[src/rtl/mcpu_pkg.sv]
// Shared encodings for the multicycle CPU controller: opcodes, FSM state
// codes, ALU function codes and the decoded-instruction bundle.
package mcpu_pkg;

  localparam logic [5:0] OP_ADD  = 6'b000000;
  localparam logic [5:0] OP_SUB  = 6'b000001;
  localparam logic [5:0] OP_ADDI = 6'b000010;
  localparam logic [5:0] OP_OR   = 6'b010000;
  localparam logic [5:0] OP_AND  = 6'b010001;
  localparam logic [5:0] OP_ORI  = 6'b010010;
  localparam logic [5:0] OP_SW   = 6'b100110;
  localparam logic [5:0] OP_LW   = 6'b100111;
  localparam logic [5:0] OP_BEQ  = 6'b110000;
  localparam logic [5:0] OP_HALT = 6'b111111;

  localparam logic [2:0] S_IF   = 3'b000;
  localparam logic [2:0] S_ID   = 3'b001;
  localparam logic [2:0] S_EXE  = 3'b010;
  localparam logic [2:0] S_MEM  = 3'b011;
  localparam logic [2:0] S_WB   = 3'b100;
  localparam logic [2:0] S_HALT = 3'b111;

  localparam logic [2:0] ALU_ADD  = 3'b000;
  localparam logic [2:0] ALU_SUB  = 3'b001;
  localparam logic [2:0] ALU_RSUB = 3'b010;
  localparam logic [2:0] ALU_OR   = 3'b011;
  localparam logic [2:0] ALU_AND  = 3'b100;
  localparam logic [2:0] ALU_ANDN = 3'b101;
  localparam logic [2:0] ALU_XOR  = 3'b110;
  localparam logic [2:0] ALU_XNOR = 3'b111;

  typedef enum logic [2:0] {
    CL_NOP,
    CL_ALU_R,
    CL_ALU_I,
    CL_LOAD,
    CL_STORE,
    CL_BRANCH,
    CL_HALT
  } opClass_e;

  typedef struct packed {
    opClass_e   cls;
    logic [2:0] aluOp;
    logic       aluSrcB;
    logic       extSel;
    logic       regDst;
  } decode_t;

endpackage

[src/rtl/mcpu_opdecode.sv]
// Combinational opcode decoder: instruction class plus the static datapath
// controls that depend only on the opcode.
module mcpu_opdecode
  import mcpu_pkg::*;
#(
  parameter int OPW = 6
) (
  input  logic [OPW-1:0] opCode,
  output decode_t        dec
);

  // Opcode table; anything not listed is treated as a NOP.
  always_comb begin
    dec = '{cls: CL_NOP, aluOp: ALU_ADD, aluSrcB: 1'b0, extSel: 1'b0, regDst: 1'b0};
    case (opCode)
      OP_ADD:  dec = '{cls: CL_ALU_R,  aluOp: ALU_ADD, aluSrcB: 1'b0, extSel: 1'b0, regDst: 1'b1};
      OP_SUB:  dec = '{cls: CL_ALU_R,  aluOp: ALU_SUB, aluSrcB: 1'b0, extSel: 1'b0, regDst: 1'b1};
      OP_OR:   dec = '{cls: CL_ALU_R,  aluOp: ALU_OR,  aluSrcB: 1'b0, extSel: 1'b0, regDst: 1'b1};
      OP_AND:  dec = '{cls: CL_ALU_R,  aluOp: ALU_AND, aluSrcB: 1'b0, extSel: 1'b0, regDst: 1'b1};
      OP_ADDI: dec = '{cls: CL_ALU_I,  aluOp: ALU_ADD, aluSrcB: 1'b1, extSel: 1'b1, regDst: 1'b0};
      OP_ORI:  dec = '{cls: CL_ALU_I,  aluOp: ALU_OR,  aluSrcB: 1'b1, extSel: 1'b0, regDst: 1'b0};
      OP_SW:   dec = '{cls: CL_STORE,  aluOp: ALU_ADD, aluSrcB: 1'b1, extSel: 1'b1, regDst: 1'b0};
      OP_LW:   dec = '{cls: CL_LOAD,   aluOp: ALU_ADD, aluSrcB: 1'b1, extSel: 1'b1, regDst: 1'b0};
      OP_BEQ:  dec = '{cls: CL_BRANCH, aluOp: ALU_SUB, aluSrcB: 1'b0, extSel: 1'b1, regDst: 1'b0};
      OP_HALT: dec = '{cls: CL_HALT,   aluOp: ALU_ADD, aluSrcB: 1'b0, extSel: 1'b0, regDst: 1'b0};
      default: ;
    endcase
  end

endmodule

[src/rtl/multicycle_control_unit.sv]
// Five-phase multicycle CPU controller (IF, ID, EXE, MEM, WB).
//
//   state  | meaning
//   S_IF   | fetch: read instruction memory, load IR
//   S_ID   | decode; NOP retires here, HALT parks
//   S_EXE  | ALU operation; BEQ resolves on zero and retires
//   S_MEM  | data memory access; SW retires
//   S_WB   | register write-back; ALU ops and LW retire
//   S_HALT | parked until Reset
//
// Outputs decode the state register (plus the stable IR opcode), so they
// follow the state with no extra cycle of latency. PCSrc in BEQ's EXE also
// follows zero combinationally. Everything is forced low while Reset is high
// so an aborted store or write-back drops in the same cycle.
module multicycle_control_unit
  import mcpu_pkg::*;
#(
  parameter int OPW = 6,
  parameter int STW = 3
) (
  input  logic           CLK,
  input  logic           Reset,
  input  logic [OPW-1:0] opCode,
  input  logic           zero,
  output logic           PCWre,
  output logic           IRWre,
  output logic           InsMemRW,
  output logic           ExtSel,
  output logic           ALUSrcB,
  output logic [2:0]     ALUOp,
  output logic           RegDst,
  output logic           RegWre,
  output logic           mRD,
  output logic           mWR,
  output logic           DBDataSrc,
  output logic [1:0]     PCSrc,
  output logic [STW-1:0] state
);

  decode_t dec;

  mcpu_opdecode #(.OPW(OPW)) uDecode (
    .opCode (opCode),
    .dec    (dec)
  );

  // State register and transition table; unused codes recover to fetch.
  always_ff @(posedge CLK or posedge Reset) begin
    if (Reset) begin
      state <= S_IF;
    end else begin
      case (state)
        S_IF:  state <= S_ID;
        S_ID: begin
          if (dec.cls == CL_HALT)     state <= S_HALT;
          else if (dec.cls == CL_NOP) state <= S_IF;
          else                        state <= S_EXE;
        end
        S_EXE: begin
          if (dec.cls == CL_ALU_R || dec.cls == CL_ALU_I)      state <= S_WB;
          else if (dec.cls == CL_LOAD || dec.cls == CL_STORE) state <= S_MEM;
          else                                                state <= S_IF;
        end
        S_MEM:  state <= (dec.cls == CL_LOAD) ? S_WB : S_IF;
        S_WB:   state <= S_IF;
        S_HALT: state <= S_HALT;
        default: state <= S_IF;
      endcase
    end
  end

  // Output decode from the current state; ALU controls hold from EXE to WB.
  always_comb begin
    PCWre     = 1'b0;
    IRWre     = 1'b0;
    InsMemRW  = 1'b0;
    ExtSel    = 1'b0;
    ALUSrcB   = 1'b0;
    ALUOp     = ALU_ADD;
    RegDst    = 1'b0;
    RegWre    = 1'b0;
    mRD       = 1'b0;
    mWR       = 1'b0;
    DBDataSrc = 1'b0;
    PCSrc     = 2'b00;
    if (!Reset) begin
      if (state == S_EXE || state == S_MEM || state == S_WB) begin
        ALUOp   = dec.aluOp;
        ALUSrcB = dec.aluSrcB;
        ExtSel  = dec.extSel;
      end
      case (state)
        S_IF: begin
          InsMemRW = 1'b1;
          IRWre    = 1'b1;
        end
        S_ID:  PCWre = (dec.cls == CL_NOP);
        S_EXE: begin
          if (dec.cls == CL_BRANCH) begin
            PCWre = 1'b1;
            PCSrc = zero ? 2'b01 : 2'b00;
          end
        end
        S_MEM: begin
          mRD   = (dec.cls == CL_LOAD);
          mWR   = (dec.cls == CL_STORE);
          PCWre = (dec.cls == CL_STORE);
        end
        S_WB: begin
          RegWre    = 1'b1;
          PCWre     = 1'b1;
          RegDst    = dec.regDst;
          DBDataSrc = (dec.cls == CL_LOAD);
        end
        default: ;
      endcase
    end
  end

endmodule
[config.mk]
export PLATFORM = ihp-sg13g2
export DESIGN_NAME = multicycle_control_unit
export DESIGN_NICKNAME = d
export VERILOG_FILES = /design/src/rtl/mcpu_pkg.sv /design/src/rtl/mcpu_opdecode.sv /design/src/rtl/multicycle_control_unit.sv
export SDC_FILE = /design/constraint.sdc
export NUM_CORES = 1
export LEC_CHECK = 0
export BUFFER_PORTS_ARGS = -buffer_cell sg13g2_buf_2
export CAP_MARGIN = 20
export CORE_AREA = 18 18 81 84
export CTS_CLUSTER_SIZE = 6
export DETAILED_ROUTE_END_ITERATION = 12
export DIE_AREA = 0 0 99 102
export MAX_ROUTING_LAYER = Metal4
export SETUP_SLACK_MARGIN = 0.15
export SYNTH_ARGS = -nofsm -noshare
export SYNTH_HDL_FRONTEND = slang
export SYNTH_SLANG_ARGS = --single-unit
[constraint.sdc]
create_clock -name CLK -period 3.37 [get_ports CLK]
set_input_delay 1.011 -clock CLK [delete_from_list [all_inputs] [get_ports CLK]]
set_output_delay 1.011 -clock CLK [all_outputs]
set_load 0.01 [all_outputs]
# Word level (Yosys, flattened, before mapping)

Cells that the tools add are included.

Reductions and logical operators: 7
Multiplexer cells: 32
Equality and inequality tests: 20

Operators by type and width:

| cell                                          | count |
|---|---|
| case mux 9 bit (10 select lines)              | 1 |
| == test 6 bit, second input constant          | 4 |
| 2-to-1 mux 1 bit                              | 22 |
| == test 6 x 5 -> 1 bit, second input constant | 3 |
| == test 3 bit, second input constant          | 5 |
| 2-to-1 mux 3 bit                              | 5 |
| case mux 3 bit (5 select lines)               | 1 |
| == test 3 x 2 -> 1 bit, second input constant | 4 |
| == test 3 x 1 -> 1 bit, second input constant | 2 |
| == test 6 x 1 -> 1 bit, second input constant | 1 |
| == test 6 x 2 -> 1 bit, second input constant | 1 |
| logical NOT 3 bit                             | 2 |
| logical NOT 6 bit                             | 1 |
| logical OR 1 bit                              | 4 |
| 2-to-1 mux 2 bit                              | 2 |
| case mux 1 bit (4 select lines)               | 1 |

Bits of input ports: 9
Output and inout port bits: 18
Register bits after elaboration: 3
Word-level logic and storage cells: 60

# Logic depth before layout (Yosys ltp)

Word-level depth: 7
Depth in mapped cells: 6
Gate-level depth less buffers: 5

# By module

Synthesis repeated with hierarchy kept, for this count alone.

Cells, all modules: 106
Area, all modules: 1293.5 um^2

By module, submodules not included:

| module                  | instances | seq. area each (um^2) | cells an instance | area each (um^2) |
|---|---|---|---|---|
| multicycle_control_unit | 1         | 147.0                 | 66                | 823.6 |
| mcpu_opdecode           | 1         | 0.0                   | 40                | 469.9 |

# Worst setup path before layout

No wires, ideal clock.

Path type: input to output
From: in opCode[2]
To: out PCWre
Required time: 2.359 ns
Buffers on the path: 1
Data arrival time: 1.556 ns
Setup slack: 0.803 ns
Stages: 5
Path through: and2_1 buf_4 a21o_1 a221oi_1 a21o_1

Longest elaborated chain between the ends: 6
Elaborated cells on any way between the ends: 17
Classes of those cells: 11 x eq/ne; 4 x mux; 2 x reduce/logical

RTL lines:

| item                                  | line                          | RTL |
|---|---|---|
| start: declaration                    | multicycle_control_unit.sv:23 | `input logic [OPW-1:0] opCode,` |
| == test 6 bit (tied with other cells) | mcpu_opdecode.sv:15           | `case (opCode)` |
| case mux 9 bit (10 select lines) (*)  | mcpu_opdecode.sv:15           |  |
| == test 3 bit                         | multicycle_control_unit.sv:99 | `if (dec.cls == CL_BRANCH) begin` |
| 2-to-1 mux 1 bit                      | multicycle_control_unit.sv:99 |  |
| case mux 1 bit (4 select lines) (*)   | multicycle_control_unit.sv:92 | `case (state)` |
| 2-to-1 mux 1 bit (*)                  | multicycle_control_unit.sv:86 | `if (!Reset) begin` |
| end: declaration                      | multicycle_control_unit.sv:25 | `output logic PCWre,` |

Every way passes the cells marked *; elsewhere a longest branch is shown, timed or not.

# Worst setup path in the final report

From: in opCode[0]
To: out PCWre

Same word-level chain as after synthesis.

==> metrics.txt <==
# TYPE chip_impl_metric gauge
chip_impl_info{name="run_status",value="completed"} 1
chip_impl_metric{name="synthesis.instances",unit=""} 83
chip_impl_metric{name="drtPass1Iterations",unit=""} 4
chip_impl_metric{name="final_hold_viol_count",unit=""} 0
chip_impl_metric{name="ys_warn_count",unit=""} 1
chip_impl_metric{name="max_cap_viol_count",unit=""} 0
chip_impl_metric{name="area_growth_syn_to_layout",unit="%"} 23.6
chip_impl_metric{name="synth_simple_gate_area_share",unit="%"} 52.9
chip_impl_metric{name="fp.dieW",unit="um"} 99
chip_impl_metric{name="slew_viol_final",unit=""} 0
chip_impl_metric{name="timing.slew.headroom",unit="%"} 91.6
chip_impl_metric{name="finalSetupTns",unit="ps"} 0
chip_impl_metric{name="ir_drop",unit="V"} 0.000882
chip_impl_metric{name="grt_overflow",unit=""} 0
chip_impl_metric{name="io_buffer_count",unit=""} 25
chip_impl_info{name="synth.top_cells.by_area",value="dfrbpq_1, nor3_1, nor2_1"} 1
chip_impl_metric{name="timing_worst_slew_pin_value",unit="ps"} 211
chip_impl_metric{name="hpwl",unit="um"} 2170
chip_impl_metric{name="fanout_violations",unit=""} 0
chip_impl_info{name="path_class",value="in2out"} 1
chip_impl_info{name="endpoint_kind",value="output port"} 1
chip_impl_metric{name="grt_pass1_wl",unit="um"} 4320
chip_impl_metric{name="clkPwrFrac",unit="%"} 17.5
chip_impl_info{name="worst_setup_start_kind",value="input port"} 1
chip_impl_metric{name="synth.distinct_cells",unit=""} 26
chip_impl_metric{name="power.internal",unit="mW"} 0.110
chip_impl_info{name="ys_dominant_reg_cell",value="dfrbpq_1"} 1
chip_impl_metric{name="cp_max_fo",unit=""} 8
chip_impl_metric{name="final_core_utilization",unit="%"} 28.0
chip_impl_metric{name="routed_wirelength",unit="um"} 2620
chip_impl_metric{name="xor_and_xnor_area_share_after_synthesis",unit="%"} 0
chip_impl_metric{name="die_area",unit="um^2"} 10100
chip_impl_metric{name="critPathArrivalTime",unit="ps"} 1860
chip_impl_metric{name="setup_violators_final",unit=""} 0
chip_impl_metric{name="clk-insertion-delay-late",unit="ps"} 130
chip_impl_metric{name="io_pins",unit=""} 27
chip_impl_metric{name="pre_cts_slack",unit="ps"} 505
chip_impl_metric{name="layout-drive-gt1-share",unit="%"} 29.1
chip_impl_metric{name="syn-mean-instance-area",unit="um^2"} 11.0
chip_impl_metric{name="total_power",unit="mW"} 0.171
chip_impl_metric{name="detail-route-antenna-nets",unit=""} 0
chip_impl_metric{name="routed_wire_length_per_instance",unit="um"} 23.8
chip_impl_info{name="clock_tree_from_tritoncts",value="done"} 1
chip_impl_info{name="buffer_cell_driving_the_clock_tree_root",value="buf_2"} 1
chip_impl_metric{name="routed-wl-metal3",unit="um"} 1270
chip_impl_metric{name="initial_core_util",unit="%"} 22.7
chip_impl_metric{name="power.switching_fraction",unit="%"} 35.6
chip_impl_metric{name="worst_hold_slack",unit="ps"} 534
chip_impl_metric{name="routabilityCongestion",unit=""} 0.632
chip_impl_info{name="largest-register",value="state"} 1
chip_impl_metric{name="cellLeakagePower",unit="nW"} 180
chip_impl_metric{name="post-cts-setup-buffer-count",unit=""} 0
chip_impl_metric{name="wl_metal2",unit="um"} 1290
chip_impl_info{name="layout_common_cells",value="buf_2, nor2_1, nor3_1"} 1
chip_impl_metric{name="clock_tree.htree_level_count",unit=""} 1
chip_impl_metric{name="crit_share_post_route",unit="%"} 85.1
chip_impl_metric{name="n_antenna_cell",unit=""} 0
chip_impl_metric{name="crit_required",unit="ps"} 2360
chip_impl_info{name="biggestRegsByFlops",value="state x3"} 1
chip_impl_metric{name="finalNetCount",unit=""} 120
chip_impl_metric{name="route.detailed.drc",unit=""} 0
chip_impl_metric{name="post-route-min-period",unit="ps"} 2870
chip_impl_metric{name="grt_antenna_before_repair",unit=""} 0
chip_impl_metric{name="pwr_density_cell",unit="nW/um^2"} 153
chip_impl_info{name="synth_largest_area_cell",value="dfrbpq_1"} 1
chip_impl_metric{name="grt_max_degree",unit=""} 9
chip_impl_metric{name="numCtsBuffers",unit=""} 3
chip_impl_metric{name="timing.final.ws_setup",unit="ps"} 504
chip_impl_metric{name="synth.net_count",unit=""} 92
chip_impl_metric{name="switching_power",unit="mW"} 0.0611
chip_impl_metric{name="muxShareOfSynthArea",unit="%"} 0
chip_impl_info{name="dominant_combinational_cell_family_by_area_after_synthesis",value="simple AND/OR/NAND/NOR gates"} 1
chip_impl_metric{name="post-synth-top-area-fraction",unit="%"} 16.2
chip_impl_metric{name="viasPerCell",unit=""} 5.97
chip_impl_metric{name="postSynthRegisterBits",unit=""} 3
chip_impl_info{name="final_common_cell",value="buf_2"} 1
chip_impl_metric{name="synth_compound_area_share",unit="%"} 19.6
chip_impl_metric{name="fill_cells",unit=""} 303
chip_impl_metric{name="placementRows",unit=""} 17
chip_impl_metric{name="yosysSeqAreaShare",unit="%"} 16.2
chip_impl_metric{name="seq_power_share",unit="%"} 35.9
chip_impl_info{name="hold_path_class",value="reg2reg"} 1
chip_impl_metric{name="taps",unit=""} 0
chip_impl_metric{name="vias_in_the_first_global_route",unit=""} 690
chip_impl_metric{name="cts.repair.resized",unit=""} 0
chip_impl_metric{name="drt_iter0_drc",unit=""} 122
chip_impl_metric{name="track_usage",unit="%"} 5.20
chip_impl_metric{name="metal4_wirelength",unit="um"} 60
chip_impl_info{name="grt_setup_unrepaired",value="false"} 1
chip_impl_metric{name="pwr-share-comb",unit="%"} 46.7
chip_impl_metric{name="cts_hold_repair.buffers",unit=""} 0
chip_impl_metric{name="clock-sinks",unit=""} 3
chip_impl_metric{name="clock.fmax",unit="GHz"} 0.349
chip_impl_metric{name="via_count",unit=""} 657
chip_impl_metric{name="synth.cell_area",unit="um^2"} 909
chip_impl_metric{name="cts.reportedPaths.clkPinSlew",unit="ps"} 30
chip_impl_metric{name="cts.path.max_buffers",unit=""} 2
chip_impl_metric{name="clock_skew",unit="ps"} 1.71
chip_impl_metric{name="core_region_area",unit="um^2"} 4010
chip_impl_metric{name="die_h",unit="um"} 102
chip_impl_metric{name="largest_reg_flops",unit=""} 3
## cell usage after synthesis (2+ instances only)
master and number:
nor2_1 11, nor3_1 9, nand2_1 7, o21ai_1 7, nand2b_1 5, nor4_1 5, a21oi_1 4, inv_1 4
a21o_1 3, and2_1 3, buf_1 3, dfrbpq_1 3, nand3_1 3, nand4_1 3, buf_4 2
## metrics by stage
step / instances / cell area (um^2)
after detailed placement: 106 / 1090
after floorplan: 83 / 909
after global placement: 106 / 1090
final: 110 / 1120
after CTS: 110 / 1120
after global routing: 110 / 1120
## worst max-delay path: stages
cell	delay, ps
buf_2	100
and2_2	140
nor3_1	40
a21o_1	110
a221oi_1	190
a21o_1	170
buf_2	90
## power by group through the flow
stage,Combinational [mW],Sequential [mW],Clock (mW)
global route,0.0885,0.0620,0.0335
floorplan,0.0487,0.0641,0
finish,0.0800,0.0615,0.0299
CTS,0.0792,0.0615,0.0307
detailed placement,0.0790,0.0620,0
global placement,0.0764,0.0620,0
## worst paths after layout
| kind | start | endpoint | slack (ps) | cells past startpoint |
|---|---|---|---|---|
| max in group asynchronous | Reset | state[1] | 2150 | 2 |
| min in group asynchronous | Reset | state[2] | 1190 | 2 |
| max reg2reg | state[1] | state[1] | 2490 | 5 |
| max | opCode[0] | PCWre | 500 | 7 |
| min reg2reg | state[2] | state[0] | 530 | 3 |
| min | state[2] | state[0] | 530 | 3 |
## area by class of cell
type                            instances  area (um^2)  area share (%)
Inverter                                4         21.8            1.94
Tie cell                                1         7.26           0.646
Timing Repair Buffer                   29          256            22.8
Multi-Input combinational cell         69          659            58.6
Sequential cell                         3          147            13.1
Clock buffer                            3         27.2            2.42
Clock inverter                          1         5.44           0.485
## metal layers
metal / vias to the layer above / global-route usage (%) / share of wire (%)
Metal1: 346 / - / -
Metal2: 301 / 9.26 / 49
Metal3: 10 / 6.09 / 48
Metal4: 0 / 0 / 2.3
Metal5: - / - / 0
## logic make-up (layout without fill, tap and decap cells)
| logic type | Yosys count | count (layout) |
|---|---|---|
| flops | 3 | 3 |
| other cells | 1 | 1 |
| simple gates | 52 | 52 |
| compound gates | 17 | 17 |
| buf+inv | 10 | 37 |
Power figures use the tool's default switching activity.
